File: config.mk
export PLATFORM = ihp-sg13g2
export DESIGN_NAME = uart_rx_frame_ctrl_flat
export DESIGN_NICKNAME = d
export VERILOG_FILES = /design/src/rtl/uart_rx_frame_ctrl_pkg.sv /design/src/rtl/uart_rx_frame_ctrl_if.sv /design/src/rtl/uart_frame_buf.sv /design/src/rtl/uart_rx_frame_ctrl.sv /design/src/flat_wrapper.sv
export SDC_FILE = /design/constraint.sdc
export NUM_CORES = 1
export LEC_CHECK = 0
export BUFFER_PORTS_ARGS = -buffer_cell sg13g2_buf_2
export CORE_MARGIN = 20
export CORE_UTILIZATION = 30
export CTS_CLUSTER_SIZE = 6
export DETAILED_ROUTE_END_ITERATION = 7
export PLACE_DENSITY = 0.56
export SLEW_MARGIN = 5
export SYNTH_ARGS = -nofsm -noshare
export SYNTH_HDL_FRONTEND = slang
export SYNTH_SLANG_ARGS = --single-unit
File: constraint.sdc
create_clock -name i_clk -period 2.6 [get_ports i_clk]
set_input_delay 0.13 -clock i_clk [delete_from_list [all_inputs] [get_ports i_clk]]
set_output_delay 0.13 -clock i_clk [all_outputs]
set_load 0.05 [all_outputs]
File: src/rtl/uart_rx_frame_ctrl_pkg.sv
// uart_rx_frame_ctrl_pkg: shared frame-controller state encodings, defaults and length check.
package uart_rx_frame_ctrl_pkg;
   typedef enum logic [2:0] {ST_HUNT, ST_LEN, ST_PAYLOAD, ST_CHK, ST_HOLD} state_e;
   localparam logic [7:0] DEF_SYNC_BYTE = 8'h7A;
   localparam int DEF_MAX_LEN = 16;
   localparam int DEF_TIMEOUT_CLKS = 2000;
   function automatic logic len_ok(input logic [7:0] len, input int max_len);
      return len != 8'd0 && int'(len) <= max_len;
   endfunction
endpackage

File: src/rtl/uart_rx_frame_ctrl_if.sv
// uart_rx_frame_ctrl_if: receiver byte stream in, validated frame and error strobes out.
interface uart_rx_frame_ctrl_if #(parameter int MAX_LEN = 16);
   localparam int LEN_W = $clog2(MAX_LEN + 1);
   localparam int ADDR_W = MAX_LEN > 1 ? $clog2(MAX_LEN) : 1;
   logic              i_rx_valid;
   logic [7:0]        i_rx_byte;
   logic              o_frame_valid;
   logic [LEN_W-1:0]  o_frame_len;
   logic              i_frame_ack;
   logic [ADDR_W-1:0] i_rd_addr;
   logic [7:0]        o_rd_data;
   logic              o_err_chksum;
   logic              o_err_len;
   logic              o_err_timeout;
   logic              o_overrun;
   modport slave (
      input  i_rx_valid, i_rx_byte, i_frame_ack, i_rd_addr,
      output o_frame_valid, o_frame_len, o_rd_data, o_err_chksum, o_err_len, o_err_timeout, o_overrun
   );
   modport master (
      output i_rx_valid, i_rx_byte, i_frame_ack, i_rd_addr,
      input  o_frame_valid, o_frame_len, o_rd_data, o_err_chksum, o_err_len, o_err_timeout, o_overrun
   );
endinterface

File: src/rtl/uart_frame_buf.sv
// uart_frame_buf: MAX_LEN x 8 payload store with one write port and a registered read port
// that returns zero at or beyond the held frame length.
module uart_frame_buf #(
   parameter int MAX_LEN = 16,
   parameter int LEN_W = $clog2(MAX_LEN + 1),
   parameter int ADDR_W = MAX_LEN > 1 ? $clog2(MAX_LEN) : 1
) (
   input  logic              i_clk,
   input  logic              i_rst_n,
   input  logic              i_we,
   input  logic [ADDR_W-1:0] i_waddr,
   input  logic [7:0]        i_wdata,
   input  logic [ADDR_W-1:0] i_rd_addr,
   input  logic [LEN_W-1:0]  i_rd_len,
   output logic [7:0]        o_rd_data
);
   logic [7:0] mem_q [MAX_LEN];
   logic [7:0] rd_data_d, rd_data_q;
   always_ff @(posedge i_clk) if (i_we) mem_q[i_waddr] <= i_wdata;
   // i_rd_len is zero whenever no frame is held, so this also hides stale contents
   always_comb rd_data_d = (LEN_W'(i_rd_addr) < i_rd_len) ? mem_q[i_rd_addr] : 8'h00;
   always_ff @(posedge i_clk or negedge i_rst_n)
      if (!i_rst_n) rd_data_q <= 8'h00;
      else rd_data_q <= rd_data_d;
   assign o_rd_data = rd_data_q;
endmodule

File: src/rtl/uart_rx_frame_ctrl.sv
// uart_rx_frame_ctrl: hunts for SYNC, collects LEN/payload/CHK, holds validated frames
// for a valid/ack consumer and raises one-cycle error strobes.
module uart_rx_frame_ctrl
   import uart_rx_frame_ctrl_pkg::*;
#(
   parameter logic [7:0] SYNC_BYTE = DEF_SYNC_BYTE,
   parameter int MAX_LEN = DEF_MAX_LEN,
   parameter int TIMEOUT_CLKS = DEF_TIMEOUT_CLKS
) (
   input logic i_clk,
   input logic i_rst_n,
   uart_rx_frame_ctrl_if.slave bus
);
   localparam int LEN_W = $clog2(MAX_LEN + 1);
   localparam int ADDR_W = MAX_LEN > 1 ? $clog2(MAX_LEN) : 1;
   localparam int TMO_W = $clog2(TIMEOUT_CLKS + 1);
   state_e state_d, state_q;
   logic [7:0] acc_d, acc_q, sum;
   logic [LEN_W-1:0] len_d, len_q, idx_d, idx_q, flen_d, flen_q;
   logic [TMO_W-1:0] tmo_d, tmo_q;
   logic valid_d, valid_q, err_len_d, err_len_q, err_chk_d, err_chk_q;
   logic err_tmo_d, err_tmo_q, ovr_d, ovr_q, in_frame, tmo_hit, we;
   always_comb begin
      in_frame = state_q inside {ST_LEN, ST_PAYLOAD, ST_CHK};
      sum = acc_q + bus.i_rx_byte;
      // a byte landing on the expiry cycle wins over the timeout
      tmo_hit = in_frame && !bus.i_rx_valid && tmo_q == TMO_W'(TIMEOUT_CLKS);
      state_d = state_q;
      acc_d = acc_q;
      len_d = len_q;
      idx_d = idx_q;
      valid_d = valid_q;
      flen_d = flen_q;
      tmo_d = (in_frame && !bus.i_rx_valid) ? tmo_q + TMO_W'(1) : '0;
      err_len_d = 1'b0;
      err_chk_d = 1'b0;
      err_tmo_d = tmo_hit;
      ovr_d = state_q == ST_HOLD && bus.i_rx_valid;
      we = 1'b0;
      if (tmo_hit) begin
         state_d = ST_HUNT;
         tmo_d = '0;
      end else if (bus.i_rx_valid) begin
         case (state_q)
            ST_HUNT: begin
               acc_d = bus.i_rx_byte == SYNC_BYTE ? 8'h00 : acc_q;
               state_d = bus.i_rx_byte == SYNC_BYTE ? ST_LEN : ST_HUNT;
            end
            ST_LEN: begin
               err_len_d = !len_ok(bus.i_rx_byte, MAX_LEN);
               state_d = err_len_d ? ST_HUNT : ST_PAYLOAD;
               len_d = bus.i_rx_byte[LEN_W-1:0];
               acc_d = bus.i_rx_byte;
               idx_d = '0;
            end
            ST_PAYLOAD: begin
               we = 1'b1;
               acc_d = sum;
               idx_d = idx_q + LEN_W'(1);
               state_d = idx_d == len_q ? ST_CHK : ST_PAYLOAD;
            end
            ST_CHK: begin
               valid_d = sum == 8'h00;
               flen_d = sum == 8'h00 ? len_q : '0;
               err_chk_d = sum != 8'h00;
               state_d = sum == 8'h00 ? ST_HOLD : ST_HUNT;
            end
            default: ;
         endcase
      end
      if (state_q == ST_HOLD && bus.i_frame_ack) begin
         valid_d = 1'b0;
         flen_d = '0;
         state_d = ST_HUNT;
      end
   end
   always_ff @(posedge i_clk or negedge i_rst_n)
      if (!i_rst_n) begin
         state_q <= ST_HUNT;
         acc_q <= '0;
         len_q <= '0;
         idx_q <= '0;
         flen_q <= '0;
         tmo_q <= '0;
         valid_q <= 1'b0;
         err_len_q <= 1'b0;
         err_chk_q <= 1'b0;
         err_tmo_q <= 1'b0;
         ovr_q <= 1'b0;
      end else begin
         state_q <= state_d;
         acc_q <= acc_d;
         len_q <= len_d;
         idx_q <= idx_d;
         flen_q <= flen_d;
         tmo_q <= tmo_d;
         valid_q <= valid_d;
         err_len_q <= err_len_d;
         err_chk_q <= err_chk_d;
         err_tmo_q <= err_tmo_d;
         ovr_q <= ovr_d;
      end
   uart_frame_buf #(.MAX_LEN(MAX_LEN), .LEN_W(LEN_W), .ADDR_W(ADDR_W)) u_buf (
      .i_clk(i_clk),
      .i_rst_n(i_rst_n),
      .i_we(we),
      .i_waddr(idx_q[ADDR_W-1:0]),
      .i_wdata(bus.i_rx_byte),
      .i_rd_addr(bus.i_rd_addr),
      .i_rd_len(flen_q),
      .o_rd_data(bus.o_rd_data)
   );
   assign bus.o_frame_valid = valid_q;
   assign bus.o_frame_len = flen_q;
   assign bus.o_err_chksum = err_chk_q;
   assign bus.o_err_len = err_len_q;
   assign bus.o_err_timeout = err_tmo_q;
   assign bus.o_overrun = ovr_q;
endmodule

File: src/flat_wrapper.sv
// flat-port wrapper written by rule: the top's interface ports become plain ports
module uart_rx_frame_ctrl_flat import uart_rx_frame_ctrl_pkg::*;
#(
   parameter logic [7:0] SYNC_BYTE = DEF_SYNC_BYTE,
   parameter int MAX_LEN = DEF_MAX_LEN,
   parameter int TIMEOUT_CLKS = DEF_TIMEOUT_CLKS
)
  (i_clk, i_rst_n, bus_i_rx_valid, bus_i_rx_byte, bus_i_frame_ack, bus_i_rd_addr, bus_o_frame_valid, bus_o_frame_len, bus_o_rd_data, bus_o_err_chksum, bus_o_err_len, bus_o_err_timeout, bus_o_overrun);
  uart_rx_frame_ctrl_if #(.MAX_LEN(MAX_LEN)) bus_i ();
  input logic i_clk;
  input logic i_rst_n;
  input wire logic [$bits(bus_i.i_rx_valid)-1:0] bus_i_rx_valid;
  input wire logic [$bits(bus_i.i_rx_byte)-1:0] bus_i_rx_byte;
  input wire logic [$bits(bus_i.i_frame_ack)-1:0] bus_i_frame_ack;
  input wire logic [$bits(bus_i.i_rd_addr)-1:0] bus_i_rd_addr;
  output wire logic [$bits(bus_i.o_frame_valid)-1:0] bus_o_frame_valid;
  output wire logic [$bits(bus_i.o_frame_len)-1:0] bus_o_frame_len;
  output wire logic [$bits(bus_i.o_rd_data)-1:0] bus_o_rd_data;
  output wire logic [$bits(bus_i.o_err_chksum)-1:0] bus_o_err_chksum;
  output wire logic [$bits(bus_i.o_err_len)-1:0] bus_o_err_len;
  output wire logic [$bits(bus_i.o_err_timeout)-1:0] bus_o_err_timeout;
  output wire logic [$bits(bus_i.o_overrun)-1:0] bus_o_overrun;
  assign bus_i.i_rx_valid = bus_i_rx_valid;
  assign bus_i.i_rx_byte = bus_i_rx_byte;
  assign bus_i.i_frame_ack = bus_i_frame_ack;
  assign bus_i.i_rd_addr = bus_i_rd_addr;
  assign bus_o_frame_valid = bus_i.o_frame_valid;
  assign bus_o_frame_len = bus_i.o_frame_len;
  assign bus_o_rd_data = bus_i.o_rd_data;
  assign bus_o_err_chksum = bus_i.o_err_chksum;
  assign bus_o_err_len = bus_i.o_err_len;
  assign bus_o_err_timeout = bus_i.o_err_timeout;
  assign bus_o_overrun = bus_i.o_overrun;
  uart_rx_frame_ctrl #(.SYNC_BYTE(SYNC_BYTE), .MAX_LEN(MAX_LEN), .TIMEOUT_CLKS(TIMEOUT_CLKS)) u_core (.i_clk(i_clk), .i_rst_n(i_rst_n), .bus(bus_i));
endmodule
After elaboration in Yosys (flattened, before gate mapping)
Memory sizes are Yosys's and may differ from the RTL's.
Cells that the tools add are included.
Storage, ports and cells
  memories kept: 1
  logic and storage cells: 85
  bits in writable memories: 128
  bits in latches: 0
  register bits after elaboration: 50
  bits in read-only memories: 0
  input bits: 16
Cells by class
  muxes and demuxes: 34
  bitwise operators: 1
  div/mod/pow operators: 0
  equality and inequality tests: 9
  reduce and logical (&&, ||, !) cells: 23
  add/sub/neg operators: 3
  shift-type cells: 0
  $mul: 0
  magnitude comparators: 2
Memories
  u_core.u_buf.mem_q: depth 16, bits a word 8, rd ports 1, clocked after Yosys merged registers in 0, wr ports 1, line uart_frame_buf.sv:17  | logic [7:0] mem_q [MAX_LEN];
Operators by type and width (number)
  5-bit two-way mux: 5
  8-bit one-hot mux with 3 select lines: 1
  11-bit two-way mux: 2
  1-bit two-way mux: 17
  8-bit two-way mux: 2
  8-bit nonzero test: 2
  3-bit two-way mux: 4
  3-bit one-hot mux with 4 select lines: 1
  11-bit by 1-bit adder with 11-bit output, second input constant: 1
  11-bit == test, second input constant: 1
  5-bit one-hot mux with 2 select lines: 1
  3-bit AND reduction: 3
  3-bit nonzero test: 3
  8-bit adder: 1
  8-bit by 7-bit == test with 1-bit output, second input constant: 1
  8-bit by 5-bit less-or-equal comparator with 1-bit output, second input constant: 1
  8-bit logical NOT: 1
  3-bit by 2-bit == test with 1-bit output, second input constant: 2
  2-bit nonzero test: 3
  6-bit nonzero test: 1
  5-bit by 1-bit adder with 5-bit output, second input constant: 1
  5-bit == test: 1
  1-bit logical AND: 5
  4-bit by 5-bit less-than comparator with 1-bit output: 1
  10 further kinds: 11

Depth between registers and ports, before layout
Gate-level depths: netlist of the first run.
  word-level depth: 7
  gate-level depth with buffers: 10
  gate-level depth less buffers: 7

Modules after synthesis
From an unflattened synthesis of the first run, not the netlist that was laid out.
Second synthesis, totals
  cells, all modules: 798
  area total of the unflattened synthesis: 17192.8 µm²
By module, submodules not included
  uart_frame_buf: cells each 428, times used 1, sequential area each 6662.5 µm², area each 11902.5 µm²
  uart_rx_frame_ctrl: cells each 370, times used 1, sequential area each 2057.5 µm², area each 5290.3 µm²

Least setup slack after synthesis of the first run
No wires, ideal clock.
  kind: flip-flop to flip-flop
  start point: register u_core.acc_q[0]
  end point: register u_core.flen_q[0], in the netlist u_core.bus.o_frame_len[0]
  period minus slack after synthesis: 1.463 ns
  arrival time: 1.337 ns
  stages on the path, launching flop included: 10
  required time: 2.473 ns
  setup slack: 1.137 ns
  cells stage by stage: dfrbpq_1 -> buf_8 -> a21o_1 -> a221oi_1 -> a221oi_1 -> a221oi_1 -> xor2_1 -> or4_1 -> buf_4 -> o21ai_1
On the way
  cells in the longest elaborated chain, start to end: 7
Ends and longest elaborated chain
  start, declared: line uart_rx_frame_ctrl.sv:18  | logic [7:0] acc_d, acc_q, sum;
  start signal, assigned: line uart_rx_frame_ctrl.sv:80  | acc_q <= '0;
  start signal, assigned: line uart_rx_frame_ctrl.sv:92  | acc_q <= acc_d;
  8-bit adder: line uart_rx_frame_ctrl.sv:25  | sum = acc_q + bus.i_rx_byte;
  8-bit logical NOT: line uart_rx_frame_ctrl.sv:64  | flen_d = sum == 8'h00 ? len_q : '0;
  5-bit two-way mux: line uart_rx_frame_ctrl.sv:64
  5-bit two-way mux: line uart_rx_frame_ctrl.sv:44  | case (state_q)
  5-bit two-way mux: line uart_rx_frame_ctrl.sv:43  | end else if (bus.i_rx_valid) begin
  5-bit two-way mux: line uart_rx_frame_ctrl.sv:40  | if (tmo_hit) begin
  5-bit two-way mux: line uart_rx_frame_ctrl.sv:71  | if (state_q == ST_HOLD && bus.i_frame_ack) begin
  end signal, assigned: line uart_rx_frame_ctrl.sv:95  | flen_q <= flen_d;
  end, declared: line uart_rx_frame_ctrl.sv:19  | logic [LEN_W-1:0] len_d, len_q, idx_d, idx_q, flen_d, flen_q;
Every way passes these cells. The select of a mux whose other input is x is not followed.
A chain may end at the register's enable or synchronous reset.

Final worst setup path of the first run
  start point: input port bus_i_rx_byte[4]
  end point: register u_core.flen_q[0], in the netlist u_core.bus.o_frame_len[0]
On the way
  cells in the longest elaborated chain, start to end: 7
Ends and longest elaborated chain
  start, declared: line flat_wrapper.sv:13  | input wire logic [$bits(bus_i.i_rx_byte)-1:0] bus_i_rx_byte;
  8-bit adder: line uart_rx_frame_ctrl.sv:25
  8-bit logical NOT: line uart_rx_frame_ctrl.sv:64
  5-bit two-way mux: line uart_rx_frame_ctrl.sv:64
  5-bit two-way mux: line uart_rx_frame_ctrl.sv:44
  5-bit two-way mux: line uart_rx_frame_ctrl.sv:43
  5-bit two-way mux: line uart_rx_frame_ctrl.sv:40
  5-bit two-way mux: line uart_rx_frame_ctrl.sv:71
Every way passes these cells. The select of a mux whose other input is x is not followed.

==> results.yml, run 1 <==
routing:
  wl_um: 30100
  dr_wl_metal3_um: 14300
  drc_errors: 0
  drtIter0Drc: 258
  via_count: 6111
  wl_metal4_um: 283
  wl_per_cell_um: 29.9
  antenna_left: 0
  vias_per_cell: 6.06
  firstDrtPassIters: 4
  wl_metal2_um: 15600
clocking:
  cts_sinks: 178
  clock_path_buffers: 3
  insertion_delay_ns: 0.37
  cts_resized: 0
  cts_buffers: 49
  cts_hold_buf: 4
  clk_pin_slew_ns: 0.03
  cts_htree_levels: 5
  root_buffer: "buf_8"
  cts_tree: "built"
  cts_setup_buffers: 0
final_layout:
  layout_common_cells: "178 x dfrbpq_1, 128 x tiehi, 112 x mux2_1"
  layout_commonest_cell: "dfrbpq_1"
  antenna_cells: 0
  drive_above_1_share_pct: 8.33
  syn_to_final_growth_pct: 17.2
  nets: 1012
  stdcell_area_um2: 19000
  stdcell_count: 1008
die:
  start_util_pct: 30.8
  die_w_um: 273
  core_area_um2: 52700
  row_count: 60
  dieArea_um2: 74400
  n_tap_cell: 0
  io-pin-count: 34
  die_y_um: 273
sta:
  post-route-min-period_ns: 1.82
  hold_viol_final: 0
  setup_viol: 0
  slew_violations: 0
  fin_skew_ns: 0.00738
  worst_pin_slew_ns: 0.512
  period_share_pct: 70.2
  max_freq_ghz: 0.548
  setup_ws_ns: 0.775
  drv_fanout: 1
  rsz0062_at_grt: "false"
  fin_hold_ws_ns: 0.0350
  fin_tns_setup_ns: 0
  maxSlewHeadroom_pct: 79.6
outcome:
  violations: "fanout limit"
  status: "complete, but fails checks"
grt:
  grt_pass1_wl_um: 46200
  grt_max_degree: 17
  grt_pass1_vias: 6545
  grt_usage_pct: 5.41
  antenna_found_initial: 0
  overflow: 0
yosys:
  syn_area_um2: 16200
  synth_top_area_share_pct: 53.7
  yosysTopAreaCell: "dfrbpq_1"
  avgSynthCellArea_um2: 20.9
  synth.area.top_cells: "dfrbpq_1 54%, mux2_1 13%, mux4_1 8.9%"
  synth.distinct_cells: 32
  ys.warnings.count: 1
  ys_seq_elements: 178
  syn_inst: 779
  ys_seq_area_share_pct: 53.7
placed_design:
  hpwl_um: 22900
  place_inst: 941
  io_buffers: 33
  place_ws_ns: 0.764
  gp_congestion: 0.473
  place_area_um2: 17400
critical_path:
  cp-end-kind: "flop"
  crit_fanout: 7
  start_kind: "primary input"
  critical_path_required_ns: 2.84
  cp.arrival_ns: 2.06
  path_class: "primary input to flop"
flow_run:
  cap_violations: 0
power_and_ir_drop:
  leakagePower_nw: 2200
  power_density_nw_per_um2: 391
  peakVddDrop_mv: 6.57
min_path:
  hp-class: "primary input to flop"
==> power by group <==
group	internal [mW]	switching, mW
combinational	0.306	0.349
clock	1.84	0.902
sequential	3.96	0.0846
==> final timing paths <==
check                                    startpoint                        end  slack [ns]  cells after the start
max in group asynchronous                   i_rst_n  u_core.u_buf.o_rd_data[0]        1.66                      4
hold reg to reg            u_core.u_buf.mem_q[3][3]   u_core.u_buf.mem_q[3][3]        0.28                      2
min in group asynchronous                   i_rst_n            u_core.tmo_q[1]        0.34                      2
setup reg to reg                    u_core.acc_q[0]  u_core.bus.o_frame_len[0]        0.78                      8
hold / removal                     bus_i_rx_byte[3]            u_core.acc_q[3]        0.03                      3
setup / recovery                   bus_i_rx_byte[4]  u_core.bus.o_frame_len[0]        0.78                     11
==> through the flow <==
step | power (mW) | utilization [%]
after floorplan | 4.59 | -
after global placement | 4.72 | 33.0
final | 7.44 | 36.1
after CTS | 7.47 | 36.1
after detailed placement | 4.72 | 33.0
after global routing | 7.68 | 36.1
==> cell families (layout without fill, tap and decap cells) <==
| family | count (synthesis) | in the layout | synth area share [%] |
|---|---|---|---|
| and+or+nand+nor | 206 | 206 | 10.6 |
| DFF | 178 | 178 | 53.7 |
| muxes | 150 | 150 | 21.4 |
| AOI/OAI and AO/OA | 122 | 122 | 7.37 |
| buffers and inverters | 97 | 199 | 4.68 |
| xor gates and xnor gates | 25 | 25 | 2.23 |
| other | 1 | 128 | 0.0447 |
==> area by class of cell <==
type,count,area (um^2)
multi-input combinational,503,6760
inverter,20,109
sequential,178,8720
fill,3290,33600
clock inverter,14,76.2
timing repair buffer,116,940
tie,128,929
clock buffer,49,1500
==> critical path, stage by stage <==
cell and delay [ns]:
dlygate4sd3_1 0.35, buf_2 0.10, buf_1 0.14, buf_1 0.19
or2_1 0.14, a21oi_1 0.07, or3_1 0.15, a221oi_1 0.22
xor2_1 0.14, or4_1 0.32, o21ai_1 0.12
==> Yosys cell counts, drive strengths merged <==
cell type and n:
or2 2, nor2b 21, nor3 18, a221oi 8
inv 20, or4 1, and2 7, nand3 11
dfrbpq 178, nand2 67, o21ai 66, a21o 6
nand4 4, buf 77, nor4 8, and3 4
a22oi 14, or3 1, nand3b 1, tiehi 1
xnor2 14, nor2 46, xor2 11, and4 1
a21oi 28, mux2 112, nand2b 14, mux4 38
==> flip-flops by register name, summed over array words and instances, names as in the netlist <==
register	cells
u_core.u_buf.mem_q	128
u_core.idx_q	5
u_core.state_q	3
u_core.len_q	5
u_core.bus.o_frame_valid	1
u_core.u_buf.o_rd_data	8
u_core.tmo_q	11
u_core.bus.o_overrun	1
u_core.acc_q	8
u_core.bus.o_err_chksum	1
u_core.bus.o_frame_len	5
u_core.bus.o_err_timeout	1
u_core.bus.o_err_len	1
==> per-layer routing <==
layer | GRT usage (%) | up-vias | share of wire, %
Metal1 | - | 3247 | -
Metal2 | 12.4 | 2803 | 52
Metal3 | 9.51 | 61 | 47
Metal4 | 0 | 0 | 0.94
Metal5 | 0 | - | 0
Note: power is estimated with default switching activity, not from simulation.
==> inputs of run 2 (changes only) <==
--- a/config.mk
+++ b/config.mk
@@ -10,7 +10,7 @@
 export CORE_UTILIZATION = 30
 export CTS_CLUSTER_SIZE = 6
 export DETAILED_ROUTE_END_ITERATION = 7
-export PLACE_DENSITY = 0.56
+export PLACE_DENSITY = 0.58
 export SLEW_MARGIN = 5
 export SYNTH_ARGS = -nofsm -noshare
 export SYNTH_HDL_FRONTEND = slang
==> constraint.sdc (replaced) <==
create_clock -name i_clk -period 1.6 [get_ports i_clk]
set_input_delay 0.08 -clock i_clk [delete_from_list [all_inputs] [get_ports i_clk]]
set_output_delay 0.08 -clock i_clk [all_outputs]
set_load 0.05 [all_outputs]
==> results.yml, run 2 (same netlist as run 1, synthesis figures left out) <==
routing:
  wl_um: 29800
  vias_per_cell: 5.92
  antenna_left: 0
  drc_errors: 0
  firstDrtPassIters: 4
  drtIter0Drc: 223
  via_count: 6207
  wl_per_cell_um: 28.5
critical_path:
  start_kind: "flop"
  rrSetupSlack_ns: 0.08
  crit_path_top_delay_cell: "a221oi_1"
  cpLargestDelayFamily: "compound AO/OA/AOI/OAI gates"
  crit_end: "u_core.bus.o_frame_len[0]"
  timing.rr.start: "u_core.acc_q[0]"
  rr_worst_depth: 8
  cpMostUsedCell: "a221oi_1"
  cpPeakStageDelay_ns: 0.24
  path_class: "flop to flop"
  crit_fanout: 7
  critical_path_required_ns: 1.83
  crit_cells: 8
  crit_chain: "a21o_1, a221oi_1, a221oi_1, a221oi_1, a22oi_1, or4_1, buf_8, o21ai_1"
  worst-path-buf-inv: 1
  r2r_end: "u_core.bus.o_frame_len[0]"
  cp-end-kind: "flop"
  cp.arrival_ns: 1.76
  critPathLaunch: "u_core.acc_q[0]"
grt:
  gr-usage-metal4_pct: 0.0582
  metal2_usage_pct: 12.5
  antenna_found_initial: 0
  grt_pass1_vias: 6812
  grt_usage_pct: 5.42
  grt_use_metal3_pct: 9.40
  grt_max_degree: 17
  grt_busiest_layer: "Metal2"
  grt_pass1_wl_um: 46300
  overflow: 0
clocking:
  cts_buffers: 49
  cts_sinks: 178
  cts_htree_levels: 5
  clk_pin_slew_ns: 0.03
  root_buffer: "buf_8"
  insertion_delay_ns: 0.37
  clock_path_buffers: 3
  cts_tree: "built"
die:
  die_y_um: 273
  n_tap_cell: 0
  die_w_um: 273
  dieArea_um2: 74400
  row_count: 60
  core_area_um2: 52700
  io-pin-count: 34
  start_util_pct: 30.8
power_and_ir_drop:
  peakVddDrop_mv: 7.78
  power_density_nw_per_um2: 624
  leakagePower_nw: 2190
final_layout:
  syn_to_final_growth_pct: 19.5
  largest_register: "u_core.u_buf.mem_q"
  stdcell_area_um2: 19400
  stdcell_count: 1048
  largest_reg_flops: 128
  antenna_cells: 0
  drive_above_1_share_pct: 9.54
  nets: 1052
  top_regs: "u_core.u_buf.mem_q: 128 flops, u_core.tmo_q: 11 flops"
  layout_commonest_cell: "dfrbpq_1"
  layout_common_cells: "177 x dfrbpq_1, 128 x tiehi, 112 x mux2_1"
sta:
  setup_ws_ns: 0.0761
  max_freq_ghz: 0.656
  fin_skew_ns: 0.0137
  post-route-min-period_ns: 1.52
  setup_viol: 0
  period_share_pct: 95.2
  drv_fanout: 1
  rsz0062_at_grt: "true"
  maxSlewHeadroom_pct: 85.8
  hold_viol_final: 0
  slew_violations: 0
  worst_pin_slew_ns: 0.356
placed_design:
  gp_congestion: 0.481
  place_ws_ns: -0.00758
  place_area_um2: 17700
  io_buffers: 33
  hpwl_um: 22800
  place_inst: 978
outcome:
  status: "complete, but fails checks"
  violations: "fanout limit"
min_path:
  hp-class: "primary input to flop"
  holdPathStages: 4
flow_run:
  cap_violations: 0
[run 2: worst min-delay path by stage]
| stage | from | endpoint | slack (ns) |
|---|---|---|---|
| after floorplan | i_rst_n | u_core.acc_q[0] | 0.18 |
| after global placement | u_core.u_buf.mem_q[8][3] | u_core.u_buf.mem_q[8][3] | 0.27 |
| after detailed placement | u_core.u_buf.mem_q[0][6] | u_core.u_buf.mem_q[0][6] | 0.28 |
| after CTS | bus_i_rx_byte[2] | u_core.len_q[2] | 0.06 |
| after global routing | bus_i_rx_byte[2] | u_core.len_q[2] | 0.07 |
| final | bus_i_rx_byte[2] | u_core.len_q[2] | 0.09 |
[run 2: power breakdown]
group	total (mW)	switching [mW]	internal, mW
clock network	4.44	1.45	2.99
logic	1.09	0.566	0.522
registers	6.57	0.142	6.43
[run 2: layout make-up]
type	instances	area, um^2
fillers	3258	33300
flip-flops and latches	178	8720
multi-input cells	503	6770
clock buffers	49	1500
repair buffers	156	1300
tie cells	128	929
inverters	20	109
clock inverters	14	76.2
[run 2: metrics by stage]
| step | hold WS [ns] | TNS [ns] | utilization (%) | total power, mW |
|---|---|---|---|---|
| 2_1_floorplan | 0.177 | 0 | - | 7.45 |
| 5_1_grt | 0.0685 | -0.0580 | 36.8 | 12.5 |
| 3_5_place_dp | 0.277 | -0.0140 | 33.6 | 7.70 |
| 3_3_place_gp | 0.272 | 0 | 33.6 | 7.68 |
| 6_report | 0.0852 | 0 | 36.8 | 12.1 |
| 4_1_cts | 0.0631 | 0 | 36.8 | 12.2 |
[run 2: repair_timing]
item | 4_1_cts | 5_1_grt
gates resized for setup | 0 | 3
pin swaps | 1 | 4
setup buffers | 1 | 1
hold endpoints to repair | 13 | 0
hold buffers | 5 | 0
setup endpoints to repair | 5 | 11
[run 2: worst reg2reg max path: stages, from the launching register on]
cell and delay [ns]:
dfrbpq_2 0.20, a21o_1 0.13, a221oi_1 0.24, a221oi_1 0.17, a221oi_1 0.13, a22oi_1 0.12, or4_1 0.24, buf_8 0.10
o21ai_1 0.08
[run 2: metal layers]
metal / wire [um] / part of all wire, % / vias to the layer above
Metal1: - / - / 3325
Metal4: 454 / 1.5 / 2
Metal5: 45 / 0.15 / -
Metal3: 13900 / 46 / 58
Metal2: 15500 / 52 / 2822
==> inputs of run 3 (changes only) <==
--- a/config.mk
+++ b/config.mk
@@ -5,6 +5,7 @@
 export SDC_FILE = /design/constraint.sdc
 export NUM_CORES = 1
 export LEC_CHECK = 0
+export ABC_AREA = 1
 export BUFFER_PORTS_ARGS = -buffer_cell sg13g2_buf_2
 export CORE_MARGIN = 20
 export CORE_UTILIZATION = 30
==> results.yml, run 3 <==
flow_run:
  cap_violations: 0
power_and_ir_drop:
  peakVddDrop_mv: 14.4
  intPower_mw: 9.47
  power_density_nw_per_um2: 594
  leakagePower_nw: 2150
  seqPwrFrac_pct: 55.3
  switching_share_pct: 17.2
  power_frac_comb_pct: 5.7
  p_switching_mw: 1.97
  clkPwrFrac_pct: 39.0
sta:
  fin_skew_ns: 0.00972
  maxSlewHeadroom_pct: 87.3
  drv_fanout: 1
  period_share_pct: 89.7
  fin_hold_ws_ns: 0.0250
  worst_pin_slew_ns: 0.319
  slew_violations: 0
  rsz0062_at_grt: "false"
  post-route-min-period_ns: 1.43
  hold_viol_final: 0
  fin_tns_setup_ns: 0
  setup_viol: 0
  max_freq_ghz: 0.697
routing:
  wl_um: 32300
  dr_wl_metal3_um: 14300
  vias_per_cell: 5.69
  wl_metal4_um: 807
  via_count: 7484
  antenna_left: 0
  wl_per_cell_um: 24.6
  wl_metal2_um: 17200
  firstDrtPassIters: 5
  drc_errors: 0
  drtIter0Drc: 350
yosys:
  yosysMostFrequentCell: "o21ai_1"
  ys.warnings.count: 1
  synth.distinct_cells: 28
  ys_seq_elements: 178
  yosysTopAreaCell: "dfrbpq_1"
  synth.area.top_cells: "dfrbpq_1 55%, o21ai_1 12%, nand2_1 8.4%"
  ys_seq_area_share_pct: 54.6
  syn_area_um2: 16000
  synth_top_area_share_pct: 54.6
  synth_top_flop_cell: "dfrbpq_1"
  syn_inst: 1035
  avgSynthCellArea_um2: 15.4
  synth_common_cells: "204 x o21ai_1, 184 x nand2_1, 178 x dfrbpq_1"
clocking:
  cts_sinks: 178
  root_buffer: "buf_8"
  insertion_delay_ns: 0.38
  clock_path_buffers: 3
  clk_pin_slew_ns: 0.03
  cts_htree_levels: 5
  cts_tree: "built"
  cts_buffers: 49
grt:
  grt_max_degree: 17
  antenna_found_initial: 0
  grt_usage_pct: 5.81
  grt_pass1_vias: 7551
  overflow: 0
  grt_pass1_wl_um: 49400
final_layout:
  fin_util_pct: 36.8
  drive_above_1_share_pct: 9.66
  largest_register: "u_core.u_buf.mem_q"
  layout_common_cells: "204 x o21ai_1, 184 x nand2_1, 178 x dfrbpq_1"
  syn_to_final_growth_pct: 20.5
  largest_reg_flops: 128
  layout_commonest_cell: "o21ai_1"
  antenna_cells: 0
  nets: 1319
  top_regs: "u_core.u_buf.mem_q: 128 flops, u_core.tmo_q: 11 flops"
critical_path:
  start_kind: "flop"
  timing.rr.start: "u_core.acc_q[0]"
  cp.arrival_ns: 1.68
  rr_worst_depth: 10
  r2r_end: "u_core.bus.o_frame_valid"
  crit_chain: "nand2_2, o21ai_1, xor2_1, nor3_1, nor2b_1, nand2_1, nor2_1, nor2b_2, nand3_1, o21ai_1"
  rrSetupSlack_ns: 0.17
  path_class: "flop to flop"
  critical_path_required_ns: 1.85
  cp-end-kind: "flop"
  crit_fanout: 7
  cpMostUsedCell: "o21ai_1"
  cpPeakStageDelay_ns: 0.20
  crit_path_top_delay_cell: "dfrbpq_1"
placed_design:
  io_buffers: 33
  hpwl_um: 24500
  gp_congestion: 0.454
die:
  start_util_pct: 30.6
  core_area_um2: 52300
  n_tap_cell: 0
  io-pin-count: 34
  die_w_um: 271
  dieArea_um2: 73300
  die_y_um: 271
  row_count: 60
min_path:
  hp-class: "primary input to flop"
  hp-start: "bus_i_frame_ack"
  holdPathStages: 4
  worstHoldEndpoint: "u_core.state_q[0]"
outcome:
  status: "complete, but fails checks"
  violations: "fanout limit"
==> run 3: cell types whose count changed in the layout (fill, tap and decap cells not counted), moves of 6 or more <==
cell / previous run / this run
o21ai_1: 66 / 204
nand2_1: 67 / 184
mux2_1: 112 / 0
inv_1: 34 / 103
nand3_1: 11 / 73
mux4_1: 38 / 0
a21oi_1: 28 / 59
nand2b_1: 14 / 35
nor2b_1: 21 / 7
nand2_2: 0 / 11
buf_4: 4 / 14
nor2_1: 45 / 38
nor4_1: 8 / 1
a21o_1: 6 / 0
==> run 3: metrics by stage <==
step,cell area (um^2),setup WS [ns],std cells,total power [mW]
detailed placement,17400,0.0667,1234,7.01
global route,19200,0.0281,1315,11.8
global placement,17400,0.0783,1234,7.00
CTS,19100,0.0748,1307,11.5
finish,19200,0.165,1315,11.4
floorplan,16900,0.312,1162,6.80
==> run 3: routing by layer <==
metal   up-vias  global-route usage, %  share of wire [%]
Metal4        0                  0.148                2.5
Metal2     3395                   14.0                 53
Metal1     3972                      -                  -
Metal5        -                      0                  0
Metal3      117                   9.57                 44
==> run 3: worst max path at each step <==
stage / startpoint / to / slack (ns) / cells past startpoint
after detailed placement: u_core.acc_q[0] / u_core.bus.o_frame_valid / 0.07 / 10
final: u_core.acc_q[0] / u_core.bus.o_frame_valid / 0.17 / 10
after global routing: u_core.acc_q[0] / u_core.bus.o_frame_valid / 0.03 / 10
after CTS: u_core.acc_q[0] / u_core.bus.o_frame_valid / 0.07 / 10
after global placement: u_core.acc_q[0] / u_core.state_q[2] / 0.08 / 10
after floorplan: u_core.acc_q[0] / u_core.state_q[2] / 0.31 / 11
==> run 3: layout make-up <==
class                      instances  area, um^2
clock inverter                    14        76.2
fill                            3363       33000
clock buffer                      49        1500
multi-input combinational        683        6000
inverter                          90         492
tie                              128         929
sequential                       178        8720
timing repair buffer             173        1530
==> run 3: timing repair <==
item	in CTS	in global routing
hold buffers	10	0
endpoints found under the hold margin	18	0
endpoints found under the setup margin	0	57
resized for setup	0	2
setup buffers	0	8
==> run 3: kinds of logic (layout without fill, tap and decap cells) <==
family	count (synthesis)	count (layout)	synth area share, %
other	1	128	0.0454
AOI/OAI and AO/OA	275	275	15.8
DFF	178	178	54.6
buffers and inverters	173	326	7.86
xor gates and xnor gates	19	19	1.73
and+or+nand+nor	389	389	20.0
==> run 3: worst max-delay path: cells and delay by family, from the launching register on <==
kind / cells / cell delay [ns]
and+or+nand+nor: 7 / 0.78
xor gates and xnor gates: 1 / 0.12
DFF: 1 / 0.20
AOI/OAI and AO/OA: 2 / 0.22
==> run 3: power groups by stage <==
stage	Clock, mW	Sequential, mW	Combinational, mW
2_1_floorplan	0	6.37	0.434
3_3_place_gp	0	6.38	0.620
3_5_place_dp	0	6.38	0.627
4_1_cts	4.52	6.33	0.646
5_1_grt	4.72	6.34	0.729
6_report	4.47	6.33	0.649
